[src/rtl/lfm_pkg.sv]
// Shared constants and helpers for the LFM sample-stream blocks.
// Samples carry I in the upper half-word and Q in the lower half-word.
package lfm_pkg;

    localparam int LFM_DATA_W    = 32;
    localparam int LFM_I_MSB     = 31;
    localparam int LFM_Q_MSB     = 15;
    localparam int LFM_FRAME_LEN = 1024;

    // Ceiling log2, usable in parameter and port-width expressions.
    function automatic int clog2(input int value);
        int r;
        r = 0;
        while ((1 << r) < value) r++;
        return r;
    endfunction

endpackage

[src/rtl/sync_fifo_fwft.sv]
// First-word-fall-through synchronous FIFO; the head entry is visible on
// rd_data whenever the FIFO is not empty, and reads as zero when it is empty.
module sync_fifo_fwft
    import lfm_pkg::*;
#(
    parameter int WIDTH = 33,
    parameter int DEPTH = 64
) (
    input  logic                  clk,
    input  logic                  reset,
    input  logic                  wr_en,
    input  logic [WIDTH-1:0]      wr_data,
    input  logic                  rd_en,
    output logic [WIDTH-1:0]      rd_data,
    output logic                  empty,
    output logic                  full,
    output logic [clog2(DEPTH):0] level
);

    localparam int AW = clog2(DEPTH);

    logic [WIDTH-1:0] mem_q [DEPTH];
    logic [AW-1:0]    wr_ptr_q, wr_ptr_d;
    logic [AW-1:0]    rd_ptr_q, rd_ptr_d;
    logic [AW:0]      level_q, level_d;
    logic             do_wr, do_rd;

    assign empty = (level_q == '0);
    assign full  = (level_q == (AW+1)'(DEPTH));
    assign level = level_q;
    // Gate the head so an empty FIFO never exposes unwritten storage.
    assign rd_data = empty ? '0 : mem_q[rd_ptr_q];

    always_comb begin
        do_wr    = wr_en && !full;
        do_rd    = rd_en && !empty;
        wr_ptr_d = wr_ptr_q + AW'(do_wr);
        rd_ptr_d = rd_ptr_q + AW'(do_rd);
        level_d  = level_q + (AW+1)'(do_wr) - (AW+1)'(do_rd);
    end

    always_ff @(posedge clk) begin
        if (reset) begin
            wr_ptr_q <= '0;
            rd_ptr_q <= '0;
            level_q  <= '0;
        end else begin
            wr_ptr_q <= wr_ptr_d;
            rd_ptr_q <= rd_ptr_d;
            level_q  <= level_d;
        end
    end

    always_ff @(posedge clk) begin
        if (do_wr) mem_q[wr_ptr_q] <= wr_data;
    end

endmodule

[src/rtl/lfm_stream_framer.sv]
// Buffers the free-running LFM sample stream into a ready/valid stream with a
// per-chirp tlast; samples arriving while the buffer is full are counted and lost.
module lfm_stream_framer
    import lfm_pkg::*;
#(
    parameter int DATA_W    = LFM_DATA_W,
    parameter int DEPTH     = 64,
    parameter int FRAME_LEN = LFM_FRAME_LEN,
    parameter int CNT_W     = 16
) (
    input  logic                  clk,
    input  logic                  reset,
    input  logic                  enable,
    input  logic                  lfm_valid,
    input  logic [DATA_W-1:0]     lfm_data,
    output logic                  m_tvalid,
    input  logic                  m_tready,
    output logic [DATA_W-1:0]     m_tdata,
    output logic                  m_tlast,
    output logic [clog2(DEPTH):0] level,
    output logic                  overflow,
    output logic [CNT_W-1:0]      drop_cnt
);

    localparam int             IW       = clog2(FRAME_LEN);
    localparam logic [IW-1:0]  IDX_LAST = IW'(FRAME_LEN - 1);

    logic [IW-1:0]    idx_q, idx_d;
    logic             overflow_q, overflow_d;
    logic [CNT_W-1:0] drop_cnt_q, drop_cnt_d;

    logic             accept, wr, drop, rd;
    logic             fifo_empty, fifo_full;
    logic [DATA_W:0]  fifo_rd_data;

    always_comb begin
        accept = enable && lfm_valid;
        // Full is judged on the pre-edge level, so a same-cycle pop does not
        // make room for the incoming sample.
        wr     = accept && !fifo_full;
        drop   = accept && fifo_full;
        rd     = m_tvalid && m_tready;

        // Index advances on every accepted strobe, stored or not, so chirp
        // alignment survives drops.
        idx_d = idx_q;
        if (!enable)
            idx_d = '0;
        else if (lfm_valid)
            idx_d = (idx_q == IDX_LAST) ? '0 : idx_q + IW'(1);

        overflow_d = overflow_q || drop;
        drop_cnt_d = drop_cnt_q;
        if (drop && (drop_cnt_q != '1))
            drop_cnt_d = drop_cnt_q + CNT_W'(1);
    end

    always_ff @(posedge clk) begin
        if (reset) begin
            idx_q      <= '0;
            overflow_q <= 1'b0;
            drop_cnt_q <= '0;
        end else begin
            idx_q      <= idx_d;
            overflow_q <= overflow_d;
            drop_cnt_q <= drop_cnt_d;
        end
    end

    sync_fifo_fwft #(
        .WIDTH (DATA_W + 1),
        .DEPTH (DEPTH)
    ) u_fifo (
        .clk     (clk),
        .reset   (reset),
        .wr_en   (wr),
        .wr_data ({idx_q == IDX_LAST, lfm_data}),
        .rd_en   (rd),
        .rd_data (fifo_rd_data),
        .empty   (fifo_empty),
        .full    (fifo_full),
        .level   (level)
    );

    assign m_tvalid = !fifo_empty;
    assign m_tdata  = fifo_rd_data[DATA_W-1:0];
    assign m_tlast  = fifo_rd_data[DATA_W];
    assign overflow = overflow_q;
    assign drop_cnt = drop_cnt_q;

endmodule

[config.mk]
export PLATFORM = asap7
export DESIGN_NAME = lfm_stream_framer
export DESIGN_NICKNAME = d
export VERILOG_FILES = /design/src/rtl/lfm_pkg.sv /design/src/rtl/sync_fifo_fwft.sv /design/src/rtl/lfm_stream_framer.sv
export SDC_FILE = /design/constraint.sdc
export NUM_CORES = 2
export LEC_CHECK = 0
export BUFFER_PORTS_ARGS = -buffer_cell BUFx2_ASAP7_75t_R
export CORE_MARGIN = 1
export CORE_UTILIZATION = 50
export CORNER = BC
export DETAILED_ROUTE_END_ITERATION = 16
export PLACE_DENSITY = 0.68
export SLEW_MARGIN = 20
export SYNTH_ARGS = -nofsm -noshare
export SYNTH_HDL_FRONTEND = slang
export SYNTH_SLANG_ARGS = --single-unit
[constraint.sdc]
# times in ps, capacitances in fF
create_clock -name clk -period 750 [get_ports clk]
set_clock_uncertainty 5 [all_clocks]
set_input_delay 0 -clock clk [delete_from_list [all_inputs] [get_ports clk]]
set_output_delay 0 -clock clk [all_outputs]
set_load 0.5 [all_outputs]
==> flow_summary_export.csv <==
group,metric,value,unit
run,cap_violations,0,
timing,setup_slack,180,ps
synthesis,synth.largest_area_cell,"DFFHQNx1",
min_path,whs_endpoint,"u_fifo.mem_q[45][28]",
drt,route.detailed.drc,0,
drt,wl,36500,µm
clocking,clkLatencyLatePin,92,ps
layout,nFillCells,13800,
global_route,grt_pass1_vias,86400,
critical_path,reg2reg_slack,339,ps
critical_path,path_max_fanout,136,
layout,seq_area,629,µm²
timing,period_minus_slack,570,ps
synthesis,synth_top_area_frac,0.430,
synthesis,async_flop_share,0,
critical_path,cp_slowest_cell,"DFFHQNx3",
synthesis,ys_warn_count,1,
pwr,internal_power,8.08,mW
synthesis,synth_area,0.00146,mm²
synthesis,synth_flop_cell,"DFFHQNx1",
pwr,switching_share,0.274,
drt,firstDrtPassIters,4,
pwr,ir_worst_vdd,4.89,mV
pwr,clock_power_share,0.363,
synthesis,yosys-top-cells-area,"DFFHQNx1 (43%), AO21x1 (14%), NOR2x1 (13%)",
floorplan,io_pins,95,
place,gp_congestion,0.563,
clocking,post_cts_resize_count,0,
critical_path,reg2reg_depth,7,
min_path,min-delay-start,"lfm_data[28]",
drt,first_iter_violations,2478,
timing,rsz0062_at_grt,"false",
critical_path,max_stage_delay,95,ps
synthesis,syn_area_per_cell,0.127,µm²
global_route,grt_pass1_wl,52500,µm
synthesis,yosysMostFrequentCell,"AO21x1",
pwr,power_switching,3.06,mW
timing,worst_slew_pin_slew,411,ps
pwr,p_leak,1000,nW
clocking,cts_tree,"built",
clocking,path_clk_slew,15,ps
timing,finalHoldViolations,0,
floorplan,core.rowCount,199,
floorplan,die_y,56.1,µm
place,hpwl,19300,µm
critical_path,reg2reg_to,"u_fifo.mem_q[21][17]",
layout,synthToLayoutAreaGrowth,1.54,%
pwr,power_frac_comb,0.219,
drt,wl_per_cell,3.15,µm
clocking,cts_htree_levels,3,
synthesis,synth_nets,11500,
layout,n_antenna_cell,0,
timing,finalSetupViolations,0,
pwr,power_density,7500,mW/mm²
floorplan,die_area,0.00314,mm²
critical_path,crit_required,745,ps
synthesis,postSynthCellCount,11500,
critical_path,regToRegStartpoint,"u_fifo.level[1]",
synthesis,yosysUniqueCellTypes,38,
global_route,grt_max_degree,147,
drt,routed_via_density,8.63,
global_route,grt_use_total,0.133,
layout,drive_above_1_share,0.191,
critical_path,cp-start-kind,"register",
run_status,status,"finished, violations left",
synthesis,yosys-top-cells-count,"AO21x1 (2413), DFFHQNx1 (2158), NOR2x1 (2118)",
min_path,min_path_cells,7,
layout,multi_input_area,699,µm²
timing,tns,0,ps
clocking,cts_buffer_depth,3,
critical_path,arrival,565,ps
timing,maxSlewViolCount,69,
floorplan,die_x,56.1,µm
timing,fmax,1750,MHz
min_path,hold_path_class,"primary input to register",
layout,final_nets,11000,
critical_path,crit_buf_inv,3,
critical_path,crit_family,"buffers and inverters",
drt,via_count,100000,
synthesis,ys_seq_area_frac,0.430,
critical_path,crit_type,"register to primary output",
pwr,seqPwrFrac,0.418,
clocking,post-cts-setup-buffers,0,
place,place.port_buffers,94,
place,pre_cts_slack,293,ps
synthesis,ys_seq_elements,2158,
clocking,cts_root_buf,"BUFx16f",
drt,ant_nets,0,
run_status,violations,"max-slew violations",
timing,slew_headroom,-0.284,
timing,min_period_over_period,0.760,
global_route,overflow,0,
critical_path,cp_cell_sequence,"INVx6 -> BUFx3 -> OA211x2 -> OR3x1 -> AO21x1 -> AO33x2 -> OA21x2 -> BUFx2",
floorplan,start_util,0.504,
clocking,numCtsBuffers,107,
clocking,clock-sinks,2158,
critical_path,end_kind,"primary output",
floorplan,fp.coreArea,0.00290,mm²
==> registers in the layout (all words and copies together) (netlist names) <==
register         count
idx_q               10
u_fifo.wr_ptr_q      6
u_fifo.rd_ptr_q      6
u_fifo.level         7
overflow             1
u_fifo.mem_q      2112
drop_cnt            16
==> logic make-up after synthesis <==
family | share of synthesized area
AOI/OAI and AO/OA | 0.246
xor gates and xnor gates | 0.00165
adders and majority gates | 0.000140
buffers and inverters | 0.0912
DFF | 0.430
and+or+nand+nor | 0.231
==> power groups by stage <==
stage	registers [mW]	clock network, mW	logic (mW)
global route	4.66	4.16	2.51
detailed placement	4.82	0	2.35
global placement	4.82	0	2.35
CTS	4.66	4.05	2.39
finish	4.66	4.04	2.44
floorplan	4.78	0	2.03
==> worst max-delay path by stage <==
| stage | start | endpoint | slack (ps) | cells after the start |
|---|---|---|---|---|
| 2_1_floorplan | u_fifo.level[1] | u_fifo.level[6] | 451 | 11 |
| 3_3_place_gp | u_fifo.rd_ptr_q[0] | m_tdata[5] | 291 | 8 |
| 3_5_place_dp | u_fifo.rd_ptr_q[0] | m_tdata[12] | 293 | 8 |
| 4_1_cts | u_fifo.rd_ptr_q[0] | m_tdata[12] | 185 | 8 |
| 5_1_grt | u_fifo.rd_ptr_q[0] | m_tdata[5] | 166 | 8 |
| 6_report | u_fifo.rd_ptr_q[0] | m_tdata[12] | 180 | 8 |
==> tightest hold or removal path: stages <==
cell and delay (ps):
BUFx2 12, BUFx2 14, BUFx2 14, BUFx2 13, BUFx2 12, BUFx3 17, AO21x1 23
==> layout make-up <==
class,count,share of cell area
Clock inverter,37,0.00263
Tap cell,599,0.0118
Inverter,767,0.0228
Multi-Input combinational cell,7413,0.471
Sequential cell,2158,0.424
Clock buffer,162,0.0404
Timing Repair Buffer,465,0.0272
==> layer usage <==
metal  wire [µm]  track usage  vias up  part of all wire
M2         13900        0.332    55800              0.38
M1             -            -    36900                 -
M4          4690       0.0317      494              0.13
M5           646       0.0155       10             0.018
M7             0            0        -                 0
M3         17300        0.271     6892              0.47
M6            13            0        2           0.00036
==> cell usage in the layout, fill, tap and decap left out, types with 5 or more instances in the layout <==
master / instances
AND2x2: 206
AND2x4: 40
AND3x1: 64
AND4x1: 5
AND4x2: 13
AO21x1: 2413
AO32x1: 32
AO33x2: 33
AOI211x1: 165
BUFx12: 17
BUFx16f: 15
BUFx2: 344
BUFx24: 122
BUFx3: 87
BUFx4f: 18
BUFx6f: 24
DFFHQNx1: 2154
INVx1: 763
INVx3: 21
INVx5: 9
INVx6: 7
NAND2x1: 749
NOR2x1: 2117
OA211x2: 892
OA21x2: 38
OAI21x1: 12
OR2x2: 180
OR3x1: 312
OR4x1: 112
XNOR2x2: 12
==> stage by stage <==
step	total power, mW	instance area [µm²]	std cells	util	hold slack [ps]
final	11.1	1480	11600	0.512	8.43
after global routing	11.3	1480	11600	0.512	2.40
after CTS	11.1	1480	11600	0.510	0.0395
after detailed placement	7.17	1400	11100	0.482	8.72
after global placement	7.17	1400	11100	0.482	8.30
after floorplan	6.81	1460	11500	-	-10.3
==> repair_timing <==
action	CTS	global route
endpoints found under the hold margin	1753	18
endpoints found under the setup margin	0	0
hold buffers	243	3
Note: power is estimated with default switching activity, not from simulation.
